File: src/rtl/muldiv_pkg.sv
// Shared encodings for the multi-cycle multiply/divide controller.
package muldiv_pkg;

    typedef enum logic [1:0] {
        OP_MULT  = 2'b00,
        OP_MULTU = 2'b01,
        OP_DIV   = 2'b10,
        OP_DIVU  = 2'b11
    } op_e;

    typedef enum logic [1:0] {
        S_IDLE = 2'b00,
        S_CALC = 2'b01,
        S_FIX  = 2'b10
    } state_e;

    // Quotient reported for a zero divisor (all ones at 32 bits).
    localparam logic [31:0] DIV0_QUOT = 32'hFFFF_FFFF;

endpackage

File: src/rtl/muldiv_step.sv
// One radix-2 iteration: shift-add for multiply, restoring
// shift-subtract for divide. acc holds {upper, lower} halves.
module muldiv_step #(
    parameter int WIDTH = 32
) (
    input  logic                 is_div_i,
    input  logic [2*WIDTH-1:0]   acc_i,
    input  logic [WIDTH-1:0]     opnd_i,
    output logic [2*WIDTH-1:0]   acc_o
);

    logic [WIDTH:0] sum;
    logic [WIDTH:0] shl;
    logic [WIDTH:0] diff;

    // Multiply: conditionally add multiplicand into the upper half (with carry).
    assign sum  = {1'b0, acc_i[2*WIDTH-1:WIDTH]} + (acc_i[0] ? {1'b0, opnd_i} : '0);
    // Divide: remainder after the left shift keeps its carry-out bit.
    assign shl  = acc_i[2*WIDTH-1:WIDTH-1];
    assign diff = shl - {1'b0, opnd_i};

    // Select the iteration result; a set diff MSB means the trial subtract went negative.
    always_comb begin
        acc_o = {sum, acc_i[WIDTH-1:1]};
        if (is_div_i) begin
            if (!diff[WIDTH]) acc_o = {diff[WIDTH-1:0], acc_i[WIDTH-2:0], 1'b1};
            else              acc_o = {shl[WIDTH-1:0],  acc_i[WIDTH-2:0], 1'b0};
        end
    end

endmodule

File: src/rtl/muldiv_ctrl.sv
// Multi-cycle MULT/MULTU/DIV/DIVU sequencer owning HI/LO.
// Optional MULDIV_EARLY_OUT_EN: multiplies leave CALC once the remaining
// multiplier bits are zero; FIX realigns the accumulator.
module muldiv_ctrl
    import muldiv_pkg::*;
#(
    parameter int WIDTH = 32,
    parameter int CNT_W = 6
) (
    input  logic             clk,
    input  logic             reset,
    input  logic             start,
    input  logic [1:0]       op,
    input  logic [WIDTH-1:0] in1,
    input  logic [WIDTH-1:0] in2,
    input  logic             cancel,
    input  logic             hi_we,
    input  logic             lo_we,
    input  logic [WIDTH-1:0] wdata,
    output logic             busy,
    output logic             stall,
    output logic             done,
    output logic [WIDTH-1:0] hi,
    output logic [WIDTH-1:0] lo
);

    state_e               state_q, state_d;
    logic [CNT_W-1:0]     cnt_q, cnt_d;
    logic [2*WIDTH-1:0]   acc_q, acc_d;
    logic [WIDTH-1:0]     opnd_q, opnd_d;
    logic                 is_div_q, is_div_d;
    logic                 neg_q, neg_d;     // product / quotient sign
    logic                 rneg_q, rneg_d;   // remainder sign (dividend sign)
    logic                 div0_q, div0_d;
    logic [WIDTH-1:0]     hi_q, hi_d, lo_q, lo_d;
    logic                 done_q, done_d;
`ifdef MULDIV_EARLY_OUT_EN
    logic [WIDTH-1:0]     mplier_q, mplier_d;
`endif

    logic                 sgn;
    logic [WIDTH-1:0]     mag1, mag2;
    logic [2*WIDTH-1:0]   step_acc, fix_acc;

    // Operand magnitudes; -2^(WIDTH-1) naturally becomes 2^(WIDTH-1) unsigned.
    assign sgn  = (op == OP_MULT) || (op == OP_DIV);
    assign mag1 = (sgn && in1[WIDTH-1]) ? -in1 : in1;
    assign mag2 = (sgn && in2[WIDTH-1]) ? -in2 : in2;

    muldiv_step #(.WIDTH(WIDTH)) u_step (
        .is_div_i (is_div_q),
        .acc_i    (acc_q),
        .opnd_i   (opnd_q),
        .acc_o    (step_acc)
    );

`ifdef MULDIV_EARLY_OUT_EN
    // cnt_q holds iterations done; skipped iterations are pure right shifts.
    assign fix_acc = is_div_q ? acc_q : (acc_q >> (CNT_W'(WIDTH) - cnt_q));
`else
    assign fix_acc = acc_q;
`endif

    assign busy  = (state_q != S_IDLE);
    assign stall = busy | ((start | hi_we | lo_we) & busy);
    assign done  = done_q;
    assign hi    = hi_q;
    assign lo    = lo_q;

    // Next-state, datapath and HI/LO update; cancel overrides any FIX write.
    always_comb begin
        state_d  = state_q;
        cnt_d    = cnt_q;
        acc_d    = acc_q;
        opnd_d   = opnd_q;
        is_div_d = is_div_q;
        neg_d    = neg_q;
        rneg_d   = rneg_q;
        div0_d   = div0_q;
        hi_d     = hi_q;
        lo_d     = lo_q;
        done_d   = 1'b0;
`ifdef MULDIV_EARLY_OUT_EN
        mplier_d = mplier_q;
`endif
        case (state_q)
            S_IDLE: begin
                if (hi_we) hi_d = wdata;
                if (lo_we) lo_d = wdata;
                if (start) begin
                    is_div_d = op[1];
                    cnt_d    = '0;
                    neg_d    = sgn & (in1[WIDTH-1] ^ in2[WIDTH-1]);
                    rneg_d   = sgn & in1[WIDTH-1];
                    div0_d   = op[1] && (in2 == '0);
                    if (op[1]) begin
                        opnd_d = mag2;
                        acc_d  = {{WIDTH{1'b0}}, mag1};
                    end else begin
                        opnd_d = mag1;
                        acc_d  = {{WIDTH{1'b0}}, mag2};
                    end
`ifdef MULDIV_EARLY_OUT_EN
                    mplier_d = mag2;
`endif
                    if (op[1] && (in2 == '0)) begin
                        acc_d   = {in1, WIDTH'(DIV0_QUOT)};
                        state_d = S_FIX;
                    end else begin
                        state_d = S_CALC;
                    end
                end
            end
            S_CALC: begin
                acc_d = step_acc;
                cnt_d = cnt_q + 1'b1;
                if (cnt_q == CNT_W'(WIDTH - 1)) state_d = S_FIX;
`ifdef MULDIV_EARLY_OUT_EN
                mplier_d = mplier_q >> 1;
                if (!is_div_q && (mplier_d == '0)) state_d = S_FIX;
`endif
            end
            S_FIX: begin
                if (div0_q) begin
                    {hi_d, lo_d} = acc_q;
                end else if (!is_div_q) begin
                    {hi_d, lo_d} = neg_q ? -fix_acc : fix_acc;
                end else begin
                    hi_d = rneg_q ? -acc_q[2*WIDTH-1:WIDTH] : acc_q[2*WIDTH-1:WIDTH];
                    lo_d = neg_q  ? -acc_q[WIDTH-1:0]       : acc_q[WIDTH-1:0];
                end
                done_d  = 1'b1;
                state_d = S_IDLE;
            end
            default: state_d = S_IDLE;
        endcase
        if (cancel && (state_q != S_IDLE)) begin
            state_d = S_IDLE;
            hi_d    = hi_q;
            lo_d    = lo_q;
            done_d  = 1'b0;
        end
    end

    // State and working registers; reset discards any operation in flight.
    always_ff @(posedge clk or negedge reset) begin
        if (!reset) begin
            state_q  <= S_IDLE;
            cnt_q    <= '0;
            acc_q    <= '0;
            opnd_q   <= '0;
            is_div_q <= 1'b0;
            neg_q    <= 1'b0;
            rneg_q   <= 1'b0;
            div0_q   <= 1'b0;
            hi_q     <= '0;
            lo_q     <= '0;
            done_q   <= 1'b0;
`ifdef MULDIV_EARLY_OUT_EN
            mplier_q <= '0;
`endif
        end else begin
            state_q  <= state_d;
            cnt_q    <= cnt_d;
            acc_q    <= acc_d;
            opnd_q   <= opnd_d;
            is_div_q <= is_div_d;
            neg_q    <= neg_d;
            rneg_q   <= rneg_d;
            div0_q   <= div0_d;
            hi_q     <= hi_d;
            lo_q     <= lo_d;
            done_q   <= done_d;
`ifdef MULDIV_EARLY_OUT_EN
            mplier_q <= mplier_d;
`endif
        end
    end

endmodule

File: config.mk
export PLATFORM = ihp-sg13g2
export DESIGN_NAME = muldiv_ctrl
export DESIGN_NICKNAME = d
export VERILOG_FILES = /design/src/rtl/muldiv_pkg.sv /design/src/rtl/muldiv_step.sv /design/src/rtl/muldiv_ctrl.sv
export SDC_FILE = /design/constraint.sdc
export NUM_CORES = 1
export LEC_CHECK = 0
export BUFFER_PORTS_ARGS = -buffer_cell sg13g2_buf_2
export CORE_ASPECT_RATIO = 0.5
export CORE_UTILIZATION = 40
export DETAILED_ROUTE_END_ITERATION = 10
export PLACE_DENSITY = 0.55
export SLEW_MARGIN = 0
export SYNTH_ARGS = -nofsm -noshare
export SYNTH_HDL_FRONTEND = slang
export SYNTH_HIERARCHICAL = 1
export SYNTH_SLANG_ARGS = --single-unit
File: constraint.sdc
create_clock -name clk -period 3.4 [get_ports clk]
set_clock_uncertainty 0.15 [all_clocks]
set_input_delay 0.68 -clock clk [delete_from_list [all_inputs] [get_ports clk]]
set_output_delay 0.68 -clock clk [all_outputs]
set_load 0.05 [all_outputs]
==> summary.txt, run 1 <==
Status
  – Outcome: finished, violations left
  – Failing checks: max-fanout violations

Synth
  – Mapped Area: 31,070 um^2
  – Area share of the largest cell type after synthesis: 27.28%
  – Avg Inst Size Synth: 13.06 um^2
  – Area leader, netlist: dfrbpq_1
  – Synthesized flop and latch total: 173
  – Synth Instances: 2,380
  – Synth unique cells: 42
  – Area contributors post-synth: dfrbpq_1 (27%), o21ai_1 (8.1%), xnor2_1 (7.1%)
  – Register area share after synthesis: 27.28%
  – Synth Flop Type: dfrbpq_1
  – Net Count, Synth: 2,484
  – YS warnings: 4

Power and ir drop
  – Max rail drop VDD: 14.28 mV
  – Pwr Density: 370.0 nW/um^2
  – Leakage: 2760 nW

Min path
  – Worst Hold Class: flip-flop to flip-flop
  – Hold path cells: 2
  – Hold endpoint: lo[2]
  – Hold path start: lo[2]

Drt
  – DRC errors left: 0
  – Avg WL per Cell: 35.69 um
  – Final WL: 94,800 um
  – Vias after detailed routing: 18.21k
  – Via/cell ratio: 6.857
  – 1st-pass router iterations: 5
  – DRT iter0 DRCs: 1,356
  – Antenna viol nets, final: 0

Global routing
  – Initial antenna violation count: 0
  – Global-route usage over all layers: 12.00%
  – Grt ovf: 0
  – Global-route wire length before repair: 137,500 um
  – Via count of the first global-routing pass: 18.26k
  – Largest net degree at the start of global routing: 17

Timing
  – Final min period: 3.106 ns
  – Final setup fails: 0
  – Pins Over Slew Limit: 0
  – Final Hold Vio Count: 0
  – Pins over their fanout limit: 1
  – Fmax achieved: 0.3219 GHz
  – Tightest Pin Transition: 0.6157 ns
  – Post-Route Setup TNS: 0 ns
  – Unrepaired setup endpoints after global routing: false
  – Share of the clock period used by the worst path: 91.36%
  – Worst rel slew slack: 75.45%

Clock network
  – Clk sinks: 173
  – Clock slew at reported path FFs: 0.02 ns
  – Hold_buf cts: 0
  – Root Buffer: buf_16
  – TritonCTS Buffers: 49
  – Post-cts sizing count: 0
  – TritonCTS clock tree: done
  – Post-CTS Setup Inserts: 0
  – H-tree depth: 5
  – Skew-Pair Late Insertion Delay: 0.31 ns
  – Deepest clock path buffer count: 3

Worst setup path
  – Critical Path Sink Type: flip-flop
  – Startpoint types: flip-flop
  – FF-to-FF Start: acc_q[34]
  – WS Path Type: flip-flop to flip-flop
  – R2R setup slack: 0.29 ns
  – Crit Path Max Fanout: 8
  – Path depth of the worst reg2reg path: 16
  – Worst r2r dst: acc_q[62]
  – Worst path arrival time: 3.13 ns
  – Critical Path RT: 3.42 ns

Placed design
  – IO buf count: 170
  – Routability cong.: 0.5051
  – Post-DP HPWL: 79,080 um

Floorplan
  – Core ar.: 75,880 um^2
  – Well tap count: 0
  – Die area: 99,600 um^2
  – Ports: 171
  – Row Count: 51
  – Initial Util: 40.95%
  – Die H: 232.1 um
  – Die width: 429.2 um

Finish
  – P&R area growth vs syn: 10.40%
  – Commonest non-fill, non-tap cell in the layout: nand2_1
  – Fill cells: 4,803
  – Diodes inserted: 0
  – Most frequent cells in the layout: nand2_1 (288), o21ai_1 (277), buf_1 (261)
  – Fin nets: 2,749
  – Share of cells above drive strength 1: 10.99%
  – Final Util: 45.21%

Run
  – Max Cap Viol: 0
-- through the flow --
step | power [mW] | hold slack (ns) | cell area (um^2) | worst slack (ns) | cells
floorplan | 8.173 | 0.1103 | 31070 | 0.9237 | 2380
global placement | 9.563 | 0.1255 | 31990 | 0.2230 | 2592
detailed placement | 9.559 | 0.1301 | 31990 | 0.2422 | 2592
CTS | 12.55 | 0.1360 | 34280 | 0.1941 | 2654
global route | 13.33 | 0.1488 | 34300 | 0.07625 | 2656
finish | 12.69 | 0.1325 | 34300 | 0.2938 | 2656
-- synth_stat cells (8+ instances only) --
cell      number
nand2_1      288
o21ai_1      277
a21oi_1      188
nor2_1       179
dfrbpq_1     173
xnor2_1      152
a22oi_1      120
buf_1        119
inv_1         74
xor2_1        73
nand3_1       69
nand2b_1      67
mux2_1        58
nor3_1        58
a21o_1        49
a221oi_1      48
buf_4         39
and2_1        35
nor2b_1       34
buf_2         33
nor4_1        33
buf_8         30
nand4_1       24
or2_1         22
nand3b_1      19
and3_1        17
nor4_2        16
or3_1         15
nand2_2       13
or4_1         11
inv_2          8
nor3_2         8
-- worst max path at each step --
stage               startpoint   endpoint  slack, ns  depth (start not counted)
finish               acc_q[34]  acc_q[62]       0.29                         16
global route         acc_q[34]  acc_q[62]       0.08                         16
CTS                  acc_q[35]  acc_q[61]       0.19                         17
detailed placement   acc_q[35]  acc_q[61]       0.24                         17
global placement     acc_q[35]  acc_q[61]       0.22                         17
floorplan            acc_q[43]  acc_q[59]       0.92                         18
-- registers in the layout, summed over array words and instances (netlist names), 2 cells and up --
signal   count
hi          32
state_q      2
lo          32
opnd_q      32
cnt_q        6
acc_q       64
-- worst max-delay path, cell delays in order (launching register included) --
cell and delay (ns):
dfrbpq_1 0.22, buf_1 0.26, nor2_1 0.09, or3_1 0.22
a221oi_1 0.31, or2_2 0.20, a21oi_2 0.11, o21ai_1 0.19
and3_2 0.20, nor4_1 0.05, or4_1 0.29, nand4_1 0.08
nand4_1 0.16, mux2_1 0.17, nor4_2 0.13, a22oi_1 0.10
nand2_1 0.05
-- layer usage --
layer | vias to the layer above | routed length, um | track usage [%]
Metal1 | 8937 | - | -
Metal5 | - | 251 | 0.05468
Metal3 | 554 | 48860 | 22.45
Metal4 | 17 | 3676 | 0.2443
Metal2 | 8703 | 42010 | 25.39
-- kinds of logic (layout without fill, tap and decap cells) --
family | Yosys count | in the layout | synth area share (%)
buffers and inverters | 306 | 582 | 9.765
AOI/OAI and AO/OA | 686 | 686 | 22.20
DFF | 173 | 173 | 27.28
xor gates and xnor gates | 225 | 225 | 10.51
muxes | 59 | 59 | 3.452
and+or+nand+nor | 931 | 931 | 26.79
-- power by group --
| part | switching, mW | internal (mW) |
|---|---|---|
| clock | 0.884 | 2.10 |
| combinational | 3.60 | 2.09 |
| sequential | 0.539 | 3.48 |
-- cell type report --
class / count / area, um^2 / area share, %
multi-input cells: 1901 / 19560 / 57.03
flip-flops and latches: 173 / 8475 / 24.71
repair buffers: 438 / 3511 / 10.23
clock buffers: 49 / 2223 / 6.479
inverters: 82 / 460.9 / 1.343
clock inverters: 13 / 70.76 / 0.2063
Power figures use the tool's default switching activity.
==> run 2: changes to the inputs <==
PLACE_DENSITY = 0.58   (was 0.55)
==> summary.txt, run 2 (synthesized netlist as in run 1, its figures left out) <==
Status
  – Outcome: finished, violations left
  – Failing checks: max-fanout violations

Global routing
  – Global-route usage over all layers: 11.89%
  – Grt ovf: 0
  – Via count of the first global-routing pass: 18.36k
  – Initial antenna violation count: 0
  – Largest net degree at the start of global routing: 17
  – Global-route wire length before repair: 136,400 um

Timing
  – Post-Route Setup TNS: 0 ns
  – Share of the clock period used by the worst path: 92.42%
  – Fmax achieved: 0.3182 GHz
  – Final min period: 3.142 ns
  – Worst rel slew slack: 76.96%
  – Pins over their fanout limit: 1
  – Final setup fails: 0
  – Hold Slack: 0.1309 ns
  – Unrepaired setup endpoints after global routing: false
  – Final Hold Vio Count: 0
  – Tightest Pin Transition: 0.5777 ns
  – Pins Over Slew Limit: 0

Finish
  – Fin nets: 2,755
  – Number of flip-flops in the largest register: 64
  – Fill cells: 4,738
  – Commonest non-fill, non-tap cell in the layout: nand2_1
  – Share of cells above drive strength 1: 10.93%
  – Most frequent cells in the layout: nand2_1 (288), o21ai_1 (277), buf_1 (268)
  – Final Instance Area: 34,360 um^2
  – Largest reg by FF count: acc_q
  – P&R area growth vs syn: 10.59%
  – Diodes inserted: 0

Clock network
  – Clk sinks: 173
  – TritonCTS clock tree: done
  – H-tree depth: 5
  – TritonCTS Buffers: 49
  – Hold_buf cts: 0
  – Deepest clock path buffer count: 3
  – Skew-Pair Late Insertion Delay: 0.30 ns
  – Root Buffer: buf_16
  – Clock slew at reported path FFs: 0.02 ns

Min path
  – Worst Hold Class: flip-flop to flip-flop

Worst setup path
  – WS Path Type: flip-flop to flip-flop
  – Critical Path Sink Type: flip-flop
  – Crit path cell chain: buf_1 -> buf_1 -> a21oi_1 -> or4_1 -> nor4_2 -> a21o_1 -> a221oi_1 -> nor3_1 -> or3_1 -> nand2_1 -> a221oi_1 -> nor3_2 -> xnor2_1 -> mux2_1 -> a22oi_1 -> nand2_1
  – Worst path arrival time: 3.16 ns
  – Critical Path Slowest Stage Cell: dfrbpq_1
  – Largest stage delay on the critical path: 0.29 ns
  – Startpoint types: flip-flop
  – Critical Path RT: 3.41 ns
  – Crit Path Max Fanout: 7

Placed design
  – Routability cong.: 0.5280
  – Dpl cell area: 32,020 um^2
  – IO buf count: 170
  – Post-DP HPWL: 76,950 um

Power and ir drop
  – Leakage: 2765 nW
  – Max rail drop VDD: 9.027 mV
  – Pwr Density: 368.6 nW/um^2
  – Pwr Total: 12.67 mW

Drt
  – 1st-pass router iterations: 5
  – Antenna viol nets, final: 0
  – Vias after detailed routing: 18.44k
  – Final WL: 93,400 um
  – DRC errors left: 0
  – Via/cell ratio: 6.927
  – Avg WL per Cell: 35.09 um
  – DRT iter0 DRCs: 1,422

Floorplan
  – Well tap count: 0
  – Ports: 171
  – Die width: 429.2 um
  – Core ar.: 75,880 um^2
  – Die area: 99,600 um^2
  – Initial Util: 40.95%
  – Die H: 232.1 um
  – Row Count: 51

Run
  – Max Cap Viol: 0
[run 2: changes by cell type in the layout (fill, tap and decap cells not counted)]
cell	change
buf_2	-1
buf_4	-2
buf_8	+2
buf_1	+7
[run 2: path summary, 6_finish.rpt]
kind                           from   endpoint  slack [ns]  depth (start not counted)
max                        acc_q[0]  acc_q[61]        0.26                         16
min                           lo[0]      lo[0]        0.13                          2
max reg2reg                acc_q[0]  acc_q[61]        0.26                         16
min reg2reg                   lo[0]      lo[0]        0.13                          2
max in group asynchronous     reset  acc_q[30]        1.70                          4
min in group asynchronous     reset     lo[15]        0.54                          1
[run 2: metal layers]
layer / GRT usage (%) / up-vias / wire (um)
Metal1: - / 8953 / -
Metal2: 25.69 / 8752 / 41520
Metal3: 21.44 / 702 / 46080
Metal4: 0.4801 / 32 / 5075
Metal5: 0.2392 / - / 725
[run 2: area by class of cell]
type                            count  area (um^2)  area share, %
Multi-Input combinational cell   1901        19560          56.93
Clock inverter                     13        70.76         0.2059
Sequential cell                   173         8475          24.66
Timing Repair Buffer              444         3571          10.39
Clock buffer                       49         2223          6.468
Inverter                           82        460.9          1.341
[run 2: worst max-delay path, delay by kind of cell (launching register included)]
| family | cells | cell delay (ns) |
|---|---|---|
| mux | 1 | 0.13 |
| compound gates | 5 | 0.86 |
| buf+inv | 2 | 0.40 |
| flops | 1 | 0.29 |
| xor+xnor | 1 | 0.10 |
| simple gates | 7 | 1.09 |
[run 2: what timing repair did]
item                       CTS  global route
setup endpoints to repair    0            29
resized for setup            0             1
setup buffers                0             6
[run 2: stage by stage]
step / utilization (%) / std cells / setup slack [ns]
floorplan: - / 2380 / 0.9237
global placement: 42.20 / 2594 / 0.2153
detailed placement: 42.20 / 2594 / 0.05811
CTS: 45.22 / 2656 / 0.03534
global route: 45.29 / 2662 / 0.03430
finish: 45.29 / 2662 / 0.2576
[run 2: power by group]
group	switching [mW]	total, mW	internal [mW]
Sequential	0.512	3.99	3.48
Clock	0.874	2.98	2.10
Combinational	3.58	5.70	2.12
==> run 3: changes to the inputs <==
CORE_UTILIZATION = 60   (was 40)
PLACE_DENSITY = 0.82   (was 0.58)
==> summary.txt, run 3 (synthesized netlist as in run 1, its figures left out) <==
Clock network
  – Deepest clock path buffer count: 3
  – Clk sinks: 173
  – TritonCTS clock tree: done
  – H-tree depth: 5
  – Skew-Pair Late Insertion Delay: 0.31 ns
  – Root Buffer: buf_16
  – TritonCTS Buffers: 49
  – Clock slew at reported path FFs: 0.02 ns

Finish
  – Number of flip-flops in the largest register: 64
  – Most frequent cells in the layout: nand2_1 (288), o21ai_1 (277), buf_1 (251)
  – Final std cells w/o fill: 2,645
  – Fill cells: 2,567
  – Commonest non-fill, non-tap cell in the layout: nand2_1
  – Fin nets: 2,738
  – Diodes inserted: 0
  – Share of cells above drive strength 1: 11.00%
  – Largest reg by FF count: acc_q
  – P&R area growth vs syn: 10.14%

Timing
  – Worst rel slew slack: 69.89%
  – Final Hold Vio Count: 0
  – Pins Over Slew Limit: 0
  – Final min period: 3.180 ns
  – Tightest Pin Transition: 0.7549 ns
  – Pins over their fanout limit: 1
  – Share of the clock period used by the worst path: 93.53%
  – Unrepaired setup endpoints after global routing: false
  – Post-Route Setup TNS: 0 ns
  – Final setup fails: 0
  – Fmax achieved: 0.3145 GHz

Drt
  – Vias after detailed routing: 19.02k
  – Final WL: 84,230 um
  – DRC errors left: 0
  – 1st-pass router iterations: 5
  – Avg WL per Cell: 31.85 um
  – Antenna viol nets, final: 0
  – DRT iter0 DRCs: 1,847
  – Via/cell ratio: 7.189

Floorplan
  – Initial Util: 60.95%
  – Die H: 195.9 um
  – Core ar.: 50,980 um^2
  – Well tap count: 0
  – Row Count: 42
  – Die area: 69,910 um^2
  – Ports: 171
  – Die width: 356.8 um

Power and ir drop
  – Leakage: 1259 nW
  – Pwr Density: 366.0 nW/um^2
  – Max rail drop VDD: 10.20 mV
  – Pwr Total: 12.53 mW

Worst setup path
  – Cell repeated most along the worst path: buf_1
  – Crit path cell chain: buf_1 -> nor2b_2 -> o21ai_1 -> and4_1 -> nor4_1 -> a221oi_1 -> buf_1 -> buf_1 -> a221oi_1 -> nor4_2 -> nand2_2 -> and2_1 -> nor3_2 -> buf_1 -> nand2_1 -> xnor2_1 -> mux2_1 -> a22oi_1 -> nand2_1
  – WS Path Type: flip-flop to flip-flop
  – Largest stage delay on the critical path: 0.33 ns
  – Critical Path Sink Type: flip-flop
  – Critical Path RT: 3.43 ns
  – Crit Path Max Fanout: 7
  – Startpoint types: flip-flop
  – Worst path arrival time: 3.21 ns
  – Critical Path Slowest Stage Cell: a221oi_1

Status
  – Failing checks: max-fanout violations
  – Outcome: finished, violations left

Placed design
  – Placed cell count: 2,575
  – Post-DP HPWL: 67,570 um
  – Routability cong.: 0.5487
  – IO buf count: 170

Global routing
  – Grt ovf: 0
  – Largest net degree at the start of global routing: 17
  – Global-route wire length before repair: 126,900 um
  – Initial antenna violation count: 0
  – Global-route usage over all layers: 15.33%
  – Via count of the first global-routing pass: 17.99k

Run
  – Max Cap Viol: 0

Min path
  – Worst Hold Class: flip-flop to flip-flop
-- run 3: cell count changes in the layout (fill, tap and decap cells not counted), sizes merged --
cell / previous run / this run
buf: 493 / 476
-- run 3: power breakdown --
group	internal (mW)	switching [mW]
Sequential	3.48	0.495
Clock	2.10	0.825
Combinational	2.09	3.53
Total	7.67	4.85
-- run 3: area by class of cell --
| type | count | area, um^2 | area share (%) |
|---|---|---|---|
| repair buffers | 427 | 3429 | 10.02 |
| flip-flops and latches | 173 | 8475 | 24.77 |
| inverters | 82 | 460.9 | 1.347 |
| clock inverters | 13 | 70.76 | 0.2068 |
| multi-input cells | 1901 | 19560 | 57.17 |
| clock buffers | 49 | 2223 | 6.495 |
-- run 3: final timing paths --
| kind | end | depth (start not counted) | from | slack, ns |
|---|---|---|---|---|
| setup / recovery | acc_q[48] | 19 | acc_q[38] | 0.22 |
| hold / removal | lo[0] | 2 | lo[0] | 0.14 |
| setup reg to reg | acc_q[48] | 19 | acc_q[38] | 0.22 |
| hold reg to reg | lo[0] | 2 | lo[0] | 0.14 |
| max in group asynchronous | hi[13] | 5 | reset | 1.64 |
| min in group asynchronous | lo[23] | 1 | reset | 0.49 |
-- run 3: stage by stage --
step / setup WS (ns) / hold slack (ns) / utilization, % / area [um^2]
after global routing: 0.04383 / 0.1509 / 67.13 / 34220
after floorplan: 0.9237 / 0.1103 / - / 31070
after global placement: 0.3860 / 0.1241 / 62.50 / 31860
after detailed placement: 0.2261 / 0.1307 / 62.50 / 31860
final: 0.2200 / 0.1383 / 67.13 / 34220
after CTS: 0.1244 / 0.1353 / 67.00 / 34160
-- run 3: routing by layer --
metal / track usage (%) / routed length, um
Metal2: 33.83 / 36550
Metal3: 27.03 / 40750
Metal4: 1.076 / 6531
Metal5: 0 / 399
-- run 3: timing repair --
| action | 4_1_cts | 5_1_grt |
|---|---|---|
| hold buffers | 0 | 0 |
| setup buffers | 0 | 8 |
| endpoints found under the setup margin | 0 | 24 |
| resized for setup | 0 | 2 |
-- run 3: critical path, delay by kind of cell, from the launching register on --
family	cells	cell delay (ns)
mux	1	0.12
xor+xnor	1	0.11
buf+inv	4	0.66
flops	1	0.22
simple gates	9	1.14
compound gates	4	0.64
